===== src/rtl/status_pkg.sv =====
// Shared status-flag types for the save/restore stack.
// Field order matches the status register's {Z,C,N,O} concatenation.
package status_pkg;

  typedef struct packed {
    logic z;
    logic c;
    logic n;
    logic o;
  } flags_t;

  localparam flags_t FLAGS_RST = 4'b0;

endpackage


===== src/rtl/flag_lifo_mem.sv =====
// DEPTH x 4 register array for saved flag contexts.
// One write port and one combinational read port.
module flag_lifo_mem
  import status_pkg::*;
#(
  parameter int DEPTH = 4,
  parameter int AW    = $clog2(DEPTH)
) (
  input  logic          clk,
  input  logic          we,
  input  logic [AW-1:0] waddr,
  input  flags_t        wdata,
  input  logic [AW-1:0] raddr,
  output flags_t        rdata
);

  flags_t mem [DEPTH];

  always_ff @(posedge clk) begin
    if (we) mem[waddr] <= wdata;
  end

  assign rdata = mem[raddr];

endmodule


===== src/rtl/status_flag_stack.sv =====
// LIFO save/restore of the {Z,C,N,O} status flags with a registered restore word.
// Define STATUS_FLAG_STACK_ERR_EN to build the sticky ovf_err/udf_err registers.
module status_flag_stack
  import status_pkg::*;
#(
  parameter int DEPTH = 4,
  parameter int LVL_W = $clog2(DEPTH+1)
) (
  input  logic             clk,
  input  logic             syn_n_rst,
  input  logic             Z_in,
  input  logic             C_in,
  input  logic             N_in,
  input  logic             O_in,
  input  logic             push,
  input  logic             pop,
  output logic             Z_out,
  output logic             C_out,
  output logic             N_out,
  output logic             O_out,
  output logic             rst_valid,
  output logic [LVL_W-1:0] level,
  output logic             full,
  output logic             empty,
  output logic             ovf_err,
  output logic             udf_err
);

  localparam int AW = $clog2(DEPTH);

  flags_t           cur_flags;
  flags_t           out_q;
  flags_t           top_flags;
  logic [LVL_W-1:0] level_m1;
  logic [AW-1:0]    top_addr;
  logic [AW-1:0]    waddr;
  logic             do_push, do_pop, do_swap, do_pass, we;

  assign cur_flags = {Z_in, C_in, N_in, O_in};
  assign full      = (level == LVL_W'(DEPTH));
  assign empty     = (level == '0);
  assign level_m1  = level - LVL_W'(1);
  assign top_addr  = level_m1[AW-1:0];

  assign do_push = push & ~pop & ~full;
  assign do_pop  = pop & ~push & ~empty;
  assign do_swap = push & pop & ~empty;
  assign do_pass = push & pop & empty;

  // A swap rewrites the current top in place; a plain push writes above it.
  assign we    = syn_n_rst & (do_push | do_swap);
  assign waddr = do_push ? level[AW-1:0] : top_addr;

  flag_lifo_mem #(.DEPTH(DEPTH), .AW(AW)) u_mem (
    .clk   (clk),
    .we    (we),
    .waddr (waddr),
    .wdata (cur_flags),
    .raddr (top_addr),
    .rdata (top_flags)
  );

  always_ff @(posedge clk) begin
    if (!syn_n_rst) begin
      level     <= '0;
      out_q     <= FLAGS_RST;
      rst_valid <= 1'b0;
    end else begin
      rst_valid <= do_pop | do_swap | do_pass;
      if (do_pop | do_swap)  out_q <= top_flags;
      else if (do_pass)      out_q <= cur_flags;
      if (do_push)           level <= level + LVL_W'(1);
      else if (do_pop)       level <= level_m1;
    end
  end

  assign Z_out = out_q.z;
  assign C_out = out_q.c;
  assign N_out = out_q.n;
  assign O_out = out_q.o;

`ifdef STATUS_FLAG_STACK_ERR_EN
  always_ff @(posedge clk) begin
    if (!syn_n_rst) begin
      ovf_err <= 1'b0;
      udf_err <= 1'b0;
    end else begin
      if (push & ~pop & full)  ovf_err <= 1'b1;
      if (pop & ~push & empty) udf_err <= 1'b1;
    end
  end
`else
  assign ovf_err = 1'b0;
  assign udf_err = 1'b0;
`endif

endmodule


===== config.mk =====
export PLATFORM = ihp-sg13g2
export DESIGN_NAME = status_flag_stack
export DESIGN_NICKNAME = d
export VERILOG_FILES = /design/src/rtl/status_pkg.sv /design/src/rtl/flag_lifo_mem.sv /design/src/rtl/status_flag_stack.sv
export SDC_FILE = /design/constraint.sdc
export NUM_CORES = 1
export LEC_CHECK = 0
export ABC_AREA = 0
export BUFFER_PORTS_ARGS = -buffer_cell sg13g2_buf_2
export CELL_PAD_IN_SITES_DETAIL_PLACEMENT = 0
export CELL_PAD_IN_SITES_GLOBAL_PLACEMENT = 1
export CORE_MARGIN = 20
export CORE_UTILIZATION = 47
export CTS_CLUSTER_DIAMETER = 100
export DETAILED_ROUTE_END_ITERATION = 12
export PLACE_DENSITY = 0.87
export SETUP_SLACK_MARGIN = 0.2
export SYNTH_ARGS = -nofsm -noshare
export SYNTH_HDL_FRONTEND = slang
export SYNTH_HIERARCHICAL = 1
export SYNTH_SLANG_ARGS = --single-unit

===== constraint.sdc =====
create_clock -name clk -period 1.8 [get_ports clk]
set_clock_uncertainty 0.05 [all_clocks]
set_input_delay 0.18 -clock clk [delete_from_list [all_inputs] [get_ports clk]]
set_output_delay 0.18 -clock clk [all_outputs]
set_load 0.005 [all_outputs]

==> results by group, run 1 <==
GRT
  – Gr usage total: 4.38%
  – Global-route wire length before repair: 5.86 mm
  – Gr ovfl total: 0
  – Largest net degree at the start of global routing: 9
  – Vias in the first global route: 937
  – Initial antenna violation count: 0

CTS
  – H-tree Lvls: 2
  – Root Buffer: buf_4
  – CTS tree: built
  – Clock Latency Late Sink: 190 ps
  – Clock slew at reported path FFs: 50 ps
  – CTS Buf Count: 5
  – Sink Count: 24
  – Clk buf depth: 2

Place
  – Placed insts: 148
  – RePlAce Congestion: 0.489
  – Detailed Place HPWL: 2.89 mm
  – PortBufs: 17

Logic synthesis
  – Netlist Area Pre-Place: 2360 sq um
  – Yosys warning count: 4
  – Post-synth cell types: 27
  – Syn avg cell area: 21.5 sq um
  – Synthesized flop and latch total: 24
  – Syn Inst Count: 110
  – Seq/Total Area, Yosys: 49.7%

STA
  – Endpoints failing setup: 0
  – Period utilization: 81.4%
  – Achievable clock frequency: 682 MHz
  – Worst slew pin tran: 292 ps
  – RSZ-0062 raised after global routing: false
  – Hold WS: 137 ps
  – Period minus WS final: 1470 ps
  – Max-slew headroom: 88.3%
  – Max-fanout violation count: 0
  – Pins Over Slew Limit: 0
  – Final Hold Fails: 0
  – TNS Setup: 0 ps

Worst setup path
  – Worst Path Class, Setup: flip-flop to flip-flop
  – Critical path launch point type: flip-flop
  – Critical path required time: 1820 ps
  – Crit-path cells: nor2b_1 > nor2b_1 > nor3_1 > a21oi_1 > nand3_1 > mux2_1
  – CP startpoint: level[2]$_SDFFE_PN0P_
  – Arrival @ worst endpoint: 1490 ps
  – Reg-to-Reg Start: level[2]$_SDFFE_PN0P_
  – Slowest CP cell: dfrbpq_1
  – Worst-path maximum fanout: 8
  – Critical Path End Type: flip-flop
  – Most frequent CP cell: nor2b_1
  – Slowest stage delay, CP: 270 ps

Power and ir drop
  – Sequential share of power: 69.7%
  – Clock share of power: 16.0%
  – Int Power: 0.00111 W
  – P per Cell Area: 503 nW/um^2
  – Sw frac: 17.1%
  – Peak VDD IR: 2250 uV
  – Final Power: 0.00134 W
  – P_sw: 0.000230 W
  – Leakage power: 146 nW
  – Gate power share: 14.3%

Die
  – Row cnt: 18
  – Die area: 12,300 sq um
  – Tapcell Cnt: 0
  – Initial Util: 49.2%
  – Boundary Pins: 20
  – Overall die height: 111 um
  – Die width: 111 um
  – Core Footprint: 4800 sq um

Drt
  – Routed vias/inst: 5.75
  – DRT Wirelength: 3.71 mm
  – WL Metal2: 1.90 mm
  – Metal3 routed WL: 1.78 mm
  – WL per Instance: 24.1 um
  – DR WL Metal4: 33 um
  – Post-route ant nets: 0
  – Routed vias: 886
  – DRC: 0
  – TritonRoute pass-1 iters: 4
  – Initial DRC Count: 42

Hold path
  – Tightest Hold Check Type: input port to flip-flop
  – Hold_sp: syn_n_rst

Layout
  – Area Overhead vs Synth: 12.8%
  – Fillcell total: 267
  – Nets@finish: 164
  – Layout cell share with drive strength beyond 1: 18.2%
  – Post-Layout Cell Count: 154
  – Ant. Diodes: 0
  – Most frequent cells in the layout: 24 x dfrbpq_1, 24 x tiehi, 18 x mux2_1

Flow run
  – Max_cap viols: 0

Status
  – Run status: finished, final reports clean
-- area by class of cell --
cell class	count	area, sq um	share of cell area [%]
clock buffer	5	72.6	2.72
inverter	4	27.2	1.02
multi-input combinational	71	991	37.1
sequential	24	1180	44.1
tie	26	189	7.07
timing repair buffer	24	212	7.96
-- power by group through the flow --
stage / Clock, W / Sequential, W / Combinational, W
CTS: 0.000222 / 0.000937 / 0.000192
floorplan: 0 / 0.000930 / 0.000162
finish: 0.000215 / 0.000936 / 0.000192
detailed placement: 0 / 0.000946 / 0.000189
global route: 0.000238 / 0.000945 / 0.000211
global placement: 0 / 0.000944 / 0.000185
-- path summary, 6_finish.rpt --
| check | slack, ps | end | cells past startpoint |
|---|---|---|---|
| setup reg to reg | 330 | u_mem/mem[1][0]$_DFFE_PP_ | 6 |
| hold reg to reg | 270 | u_mem/mem[2][2]$_DFFE_PP_ | 1 |
| hold / removal | 140 | level[1]$_SDFFE_PN0P_ | 2 |
| setup / recovery | 330 | u_mem/mem[1][0]$_DFFE_PP_ | 6 |
-- per-layer routing --
metal / vias to the layer above / share of wire, % / track usage [%]
Metal2: 397 / 51 / 10.9
Metal5: - / 0 / 0
Metal1: 478 / - / -
Metal3: 11 / 48 / 7.10
Metal4: 0 / 0.89 / 0
-- per-stage QoR --
stage | cell area [sq um] | worst slack (ps) | utilization [%]
after floorplan | 2530 | 479 | -
final | 2670 | 334 | 55.6
after global routing | 2670 | 235 | 55.6
after detailed placement | 2580 | 294 | 53.7
after global placement | 2580 | 329 | 53.7
after CTS | 2650 | 271 | 55.3
-- cell usage after synthesis, drive strengths merged --
master / count / area, sq um
inv: 4 / 27.2
dfrbpq: 24 / 1180
nand2b: 3 / 27.2
a221oi: 1 / 14.5
a21oi: 13 / 118
buf: 8 / 149
tielo: 1 / 7.26
xnor2: 1 / 14.5
mux2: 18 / 327
tiehi: 2 / 14.5
and3: 5 / 63.5
nand3: 2 / 18.1
xor2: 2 / 29.0
nor4: 1 / 10.9
and4: 1 / 16.3
nor3: 4 / 58.1
nand2: 1 / 7.26
nor2b: 4 / 36.3
nor2: 1 / 7.26
o21ai: 9 / 81.6
mux4: 4 / 152
and2: 1 / 9.07
-- sequential cells by signal, summed over array words and instances, names as in the netlist --
register and flops:
rst_valid 1, u_mem/mem 16, N_out 1, O_out 1
C_out 1, level 3, Z_out 1
-- cell families (layout without fill, tap and decap cells) --
family,after synthesis,count (layout),share of synthesized area (%)
other,3,26,0.921
xor gates and xnor gates,3,3,1.84
buffers and inverters,12,33,7.44
DFF,24,24,49.7
AOI/OAI and AO/OA,23,23,9.06
and+or+nand+nor,23,23,10.7
muxes,22,22,20.3
-- critical path: cells and delay by family (launching register included) --
kind / cells / cell delay [ps]
multiplexers: 1 / 190
AND/OR/NAND/NOR: 4 / 660
flip-flops: 1 / 270
AO/OA/AOI/OAI: 1 / 170
-- timing repair --
item | 4_1_cts | 5_1_grt
setup buffers | 0 | 1
resized for setup | 0 | 0
hold buffers | 0 | 0
setup endpoints to repair | 0 | 4
(Power assumes the default switching activity.)
==> inputs of run 2 (changes only) <==
--- a/config.mk
+++ b/config.mk
@@ -10,10 +10,10 @@
 export CELL_PAD_IN_SITES_DETAIL_PLACEMENT = 0
 export CELL_PAD_IN_SITES_GLOBAL_PLACEMENT = 1
 export CORE_MARGIN = 20
-export CORE_UTILIZATION = 47
+export CORE_UTILIZATION = 42
 export CTS_CLUSTER_DIAMETER = 100
 export DETAILED_ROUTE_END_ITERATION = 12
-export PLACE_DENSITY = 0.87
+export PLACE_DENSITY = 0.83
 export SETUP_SLACK_MARGIN = 0.2
 export SYNTH_ARGS = -nofsm -noshare
 export SYNTH_HDL_FRONTEND = slang
==> constraint.sdc (replaced) <==
create_clock -name clk -period 1.2 [get_ports clk]
set_clock_uncertainty 0.05 [all_clocks]
set_input_delay 0.12 -clock clk [delete_from_list [all_inputs] [get_ports clk]]
set_output_delay 0.12 -clock clk [all_outputs]
set_load 0.005 [all_outputs]
==> run 2 against run 1 <==
Net effect:
- the flow now finishes with violations (setup timing)
- worst hold slack worse by 50 ps
- register-to-register slack got worse by 380 ps
- design area grew 12%
- critical path type unchanged
- critical endpoint is now u_mem/mem[0][2]$_DFFE_PP_
- final cell count is 18% higher
- power rose by 56%
- critical path depth rose by 2
- maximum frequency increased by 18%
- first-iteration DRC count is 24% lower
- largest power group unchanged
- global-route usage increased by 0.087 points
- flip-flop and latch count is the same
- clock power is 63% higher
==> results by group, run 2 (synthesis results as in run 1) <==
STA
  – Endpoints failing setup: 12
  – Final Hold Fails: 0
  – Period minus WS final: 1240 ps
  – Max-slew headroom: 91.1%
  – Pins Over Slew Limit: 0
  – Achievable clock frequency: 805 MHz
  – RSZ-0062 raised after global routing: true
  – Max-fanout violation count: 0
  – Worst slew pin tran: 224 ps
  – PnR worst setup slack: -42.2 ps
  – Period utilization: 104%
  – Hold WS: 86.8 ps

Power and ir drop
  – P per Cell Area: 697 nW/um^2
  – Peak VDD IR: 5510 uV
  – Leakage power: 166 nW

GRT
  – Gr ovfl total: 0
  – Global-route wire length before repair: 6.44 mm
  – Initial antenna violation count: 0
  – Gr usage total: 4.47%
  – Largest net degree at the start of global routing: 9
  – Vias in the first global route: 1,039

Worst setup path
  – Arrival @ worst endpoint: 1260 ps
  – Critical path launch point type: flip-flop
  – R2R Setup Slk: -40 ps
  – Critical Path End Type: flip-flop
  – Reg2Reg Depth: 8
  – Worst Path Class, Setup: flip-flop to flip-flop
  – Critical path required time: 1220 ps
  – Worst-path maximum fanout: 4

Place
  – Detailed Place HPWL: 3.04 mm
  – Worst slack, placed: -71.8 ps
  – RePlAce Congestion: 0.466
  – PortBufs: 17
  – DP Area: 2810 sq um

Layout
  – Register area: 1180 sq um
  – Biggest regs: u_mem/mem (16), level (3)
  – Flip-flop count of the largest register after layout: 16
  – Fillcell total: 287
  – Layout cell share with drive strength beyond 1: 25.3%
  – Final Instance Area: 3000 sq um
  – Nets@finish: 189
  – Area Overhead vs Synth: 26.9%
  – Ant. Diodes: 0
  – Most frequent cells in the layout: 24 x tiehi, 24 x buf_1, 21 x dfrbpq_1
  – Multi-input logic area: 1000 sq um
  – Largest Register: u_mem/mem

CTS
  – Clk buf depth: 2
  – Sink Count: 24
  – Root Buffer: buf_4
  – H-tree Lvls: 2
  – CTS Buf Count: 5
  – Clock slew at reported path FFs: 40 ps
  – CTS tree: built
  – Clock Latency Late Sink: 190 ps

Drt
  – DRC: 0
  – Routed vias: 1,009
  – Post-route ant nets: 0
  – DRT Wirelength: 4.00 mm
  – Initial DRC Count: 32
  – WL per Instance: 22.0 um
  – Routed vias/inst: 5.54
  – TritonRoute pass-1 iters: 4

Die
  – Die area: 13,200 sq um
  – Die width: 115 um
  – Overall die height: 115 um
  – Core Footprint: 5340 sq um
  – Initial Util: 44.2%
  – Tapcell Cnt: 0
  – Row cnt: 19
  – Boundary Pins: 20

Hold path
  – Tightest Hold Check Type: input port to flip-flop
  – Hold path cells: 2

Flow run
  – Max_cap viols: 0

Status
  – Failing checks: setup timing
  – Run status: finished with violations
[run 2: cell count changes in the layout (fill, tap and decap cells not counted)]
cell / delta
dfrbpq_1: -3
a21oi_2: +1
nor2b_1: -2
buf_2: +2
buf_1: +18
buf_4: +3
nor2b_2: +2
a21oi_1: -1
inv_1: -2
inv_2: +2
buf_8: +5
dfrbpq_2: +3
[run 2: where the power goes]
group          internal [W]  switching [W]  total [W]
logic              0.000204       0.000130   0.000333
clock network      0.000182       0.000169   0.000351
registers           0.00134      0.0000676    0.00141
total               0.00173       0.000366    0.00209
[run 2: path summary, 6_finish.rpt]
check	from	endpoint
min reg2reg	u_mem/mem[3][3]$_DFFE_PP_	u_mem/mem[3][3]$_DFFE_PP_
max	level[2]$_SDFFE_PN0P_	u_mem/mem[0][2]$_DFFE_PP_
min	syn_n_rst	level[1]$_SDFFE_PN0P_
max reg2reg	level[2]$_SDFFE_PN0P_	u_mem/mem[0][2]$_DFFE_PP_
[run 2: worst max-delay path: stages (launching register included)]
cell and delay [ps]:
dfrbpq_2 200, nor2b_2 90, nor2b_2 90, o21ai_1 90, and3_1 160, inv_2 50
nor3_2 120, buf_8 110, mux2_1 160
[run 2: repair_timing]
item / CTS / global route
cloned: 0 / 0
endpoints found under the setup margin: 23 / 22
pin swaps: 4 / 8
resized for setup: 5 / 5
hold buffers: 0 / 0
setup buffers: 4 / 2
[run 2: cell type report]
type	instances	area share, %
clock buffer	8	3.15
timing repair buffer	49	16.7
inverter	4	1.03
multi-input combinational	71	33.5
tie	26	6.29
sequential	24	39.4
[run 2: through the flow]
stage          instances  total power, W  util, %  TNS [ps]
6_report             182         0.00209     56.1      -342
3_5_place_dp         168         0.00173     52.6      -390
4_1_cts              180         0.00209     55.3      -101
3_3_place_gp         168         0.00172     52.6      -106
5_1_grt              182         0.00217     56.1     -1140
2_1_floorplan        133         0.00164        -      -547
[run 2: layer usage]
layer   global-route usage [%]  wire length (um)
Metal2                    11.0              2170
Metal3                    7.30              1780
Metal4                       0                50
Metal5                       0                 0
==> inputs of run 3 (changes only) <==
--- a/config.mk
+++ b/config.mk
@@ -10,12 +10,13 @@
 export CELL_PAD_IN_SITES_DETAIL_PLACEMENT = 0
 export CELL_PAD_IN_SITES_GLOBAL_PLACEMENT = 1
 export CORE_MARGIN = 20
-export CORE_UTILIZATION = 42
+export CORE_UTILIZATION = 51
 export CTS_CLUSTER_DIAMETER = 100
 export DETAILED_ROUTE_END_ITERATION = 12
-export PLACE_DENSITY = 0.83
+export PLACE_DENSITY = 0.93
 export SETUP_SLACK_MARGIN = 0.2
 export SYNTH_ARGS = -nofsm -noshare
 export SYNTH_HDL_FRONTEND = slang
 export SYNTH_HIERARCHICAL = 1
 export SYNTH_SLANG_ARGS = --single-unit
+export TNS_END_PERCENT = 5
==> constraint.sdc (replaced) <==
create_clock -name clk -period 1.6 [get_ports clk]
set_clock_uncertainty 0.05 [all_clocks]
set_input_delay 0.16 -clock clk [delete_from_list [all_inputs] [get_ports clk]]
set_output_delay 0.16 -clock clk [all_outputs]
set_load 0.005 [all_outputs]
==> run 3 against run 2 <==
Net effect:
- the run now ends clean
- sequential share of layout area is 4.1 points higher
- final cell count is 13% lower
- setup slack better by 340 ps
- first-iteration DRC count is 3.1% lower
- design area is 9.7% lower
- utilization is 6.1 points higher
- register-to-register slack better by 340 ps
- via count is 12% lower
- critical path depth is 1 higher
- power is 31% lower
- critical path type unchanged
- critical endpoint is now u_mem/mem[0][1]$_DFFE_PP_
==> results by group, run 3 (synthesis results as in run 1) <==
Layout
  – Layout cell share with drive strength beyond 1: 21.4%
  – Nets@finish: 169
  – Flip-flop count of the largest register after layout: 16
  – Largest Register: u_mem/mem
  – Fillcell total: 215
  – Register area: 1180 sq um
  – Biggest regs: u_mem/mem (16), level (3)
  – Area Overhead vs Synth: 14.5%
  – Post-Layout Cell Count: 159
  – Ant. Diodes: 0
  – Multi-input logic area: 1000 sq um
  – Most frequent cells in the layout: 24 x tiehi, 24 x buf_2, 23 x dfrbpq_1

STA
  – RSZ-0062 raised after global routing: true
  – Pins Over Slew Limit: 0
  – Final Hold Fails: 0
  – Max-fanout violation count: 0
  – Period utilization: 81.5%
  – Max-slew headroom: 88.6%
  – Worst slew pin tran: 286 ps
  – Period minus WS final: 1300 ps
  – Achievable clock frequency: 767 MHz
  – Endpoints failing setup: 0
  – TNS Setup: 0 ps

CTS
  – Root Buffer: buf_2
  – CTS Buf Count: 5
  – Clock Latency Late Sink: 200 ps
  – Sink Count: 24
  – H-tree Lvls: 2
  – Clk buf depth: 2
  – CTS tree: built
  – Clock slew at reported path FFs: 70 ps

Place
  – Detailed Place HPWL: 2.75 mm
  – PortBufs: 17
  – Placed insts: 150
  – RePlAce Congestion: 0.499

Flow run
  – Max_cap viols: 0

Drt
  – WL per Instance: 22.6 um
  – TritonRoute pass-1 iters: 4
  – Initial DRC Count: 31
  – DRC: 0
  – Post-route ant nets: 0
  – Routed vias/inst: 5.61
  – Routed vias: 892
  – DRT Wirelength: 3.59 mm

Worst setup path
  – Critical path required time: 1640 ps
  – Arrival @ worst endpoint: 1340 ps
  – Worst-path maximum fanout: 8
  – Critical path launch point type: flip-flop
  – Critical Path End Type: flip-flop
  – Worst Path Class, Setup: flip-flop to flip-flop

GRT
  – Gr usage total: 4.47%
  – Initial antenna violation count: 0
  – Largest net degree at the start of global routing: 9
  – Vias in the first global route: 964
  – Global-route wire length before repair: 5.82 mm
  – Gr ovfl total: 0

Status
  – Run status: finished, final reports clean

Die
  – Tapcell Cnt: 0
  – Overall die height: 108 um
  – Initial Util: 54.4%
  – Row cnt: 17
  – Boundary Pins: 20
  – Core Footprint: 4350 sq um
  – Die width: 108 um
  – Die area: 11,700 sq um

Hold path
  – Tightest Hold Check Type: input port to flip-flop

Power and ir drop
  – P per Cell Area: 535 nW/um^2
  – Leakage power: 118 nW
  – Peak VDD IR: 3460 uV
## run 3: worst max-delay path, cell delays in order, from the launching register on
cell and delay, ps:
dfrbpq_1 230, buf_2 150, inv_1 60, o21ai_1 40, o21ai_1 90, buf_2 110, buf_1 80, nor3_2 110
buf_8 110, mux2_1 160
## run 3: path summary, 6_finish.rpt
| check | start | end | slack (ps) | depth (start not counted) |
|---|---|---|---|---|
| worst max-delay path | level[0]$_SDFFE_PN0P_ | u_mem/mem[0][1]$_DFFE_PP_ | 300 | 9 |
| worst min register to register | u_mem/mem[3][2]$_DFFE_PP_ | u_mem/mem[3][2]$_DFFE_PP_ | 280 | 1 |
| worst max register to register | level[0]$_SDFFE_PN0P_ | u_mem/mem[0][1]$_DFFE_PP_ | 300 | 9 |
| worst min-delay path | syn_n_rst | level[1]$_SDFFE_PN0P_ | 110 | 2 |
## run 3: layout make-up
class / instances / share of cell area, %
timing repair buffer: 29 / 9.92
sequential: 24 / 43.5
tie: 26 / 6.97
multi-input combinational: 71 / 36.9
inverter: 4 / 1.01
clock buffer: 5 / 1.68
## run 3: per-stage QoR
stage	total power (W)	cell area, sq um	setup WS (ps)	util, %	hold slack [ps]
after global routing	0.00151	2710	197	62.2	95.4
after floorplan	0.00123	2530	279	-	197
after CTS	0.00145	2650	219	61.0	104
final	0.00145	2710	297	62.2	108
after detailed placement	0.00127	2590	160	59.7	262
after global placement	0.00127	2590	167	59.7	258
## run 3: timing repair
item,CTS,global route
setup buffers,1,3
hold buffers,0,0
pin swaps,1,3
resized for setup,0,4
endpoints found under the setup margin,4,19
## run 3: power breakdown
part	total, W	internal [W]	switching [W]
registers	0.00105	0.00100	0.0000477
logic	0.000221	0.000136	0.0000851
clock network	0.000179	0.0000625	0.000117
total	0.00145	0.00120	0.000250
## run 3: layer usage
metal | routed length, um | vias up | share of wire [%] | track usage, %
Metal5 | 0 | - | 0 | 0
Metal4 | 26 | 0 | 0.72 | 0
Metal3 | 1660 | 8 | 46 | 7.41
Metal2 | 1910 | 395 | 53 | 10.9
Metal1 | - | 489 | - | -
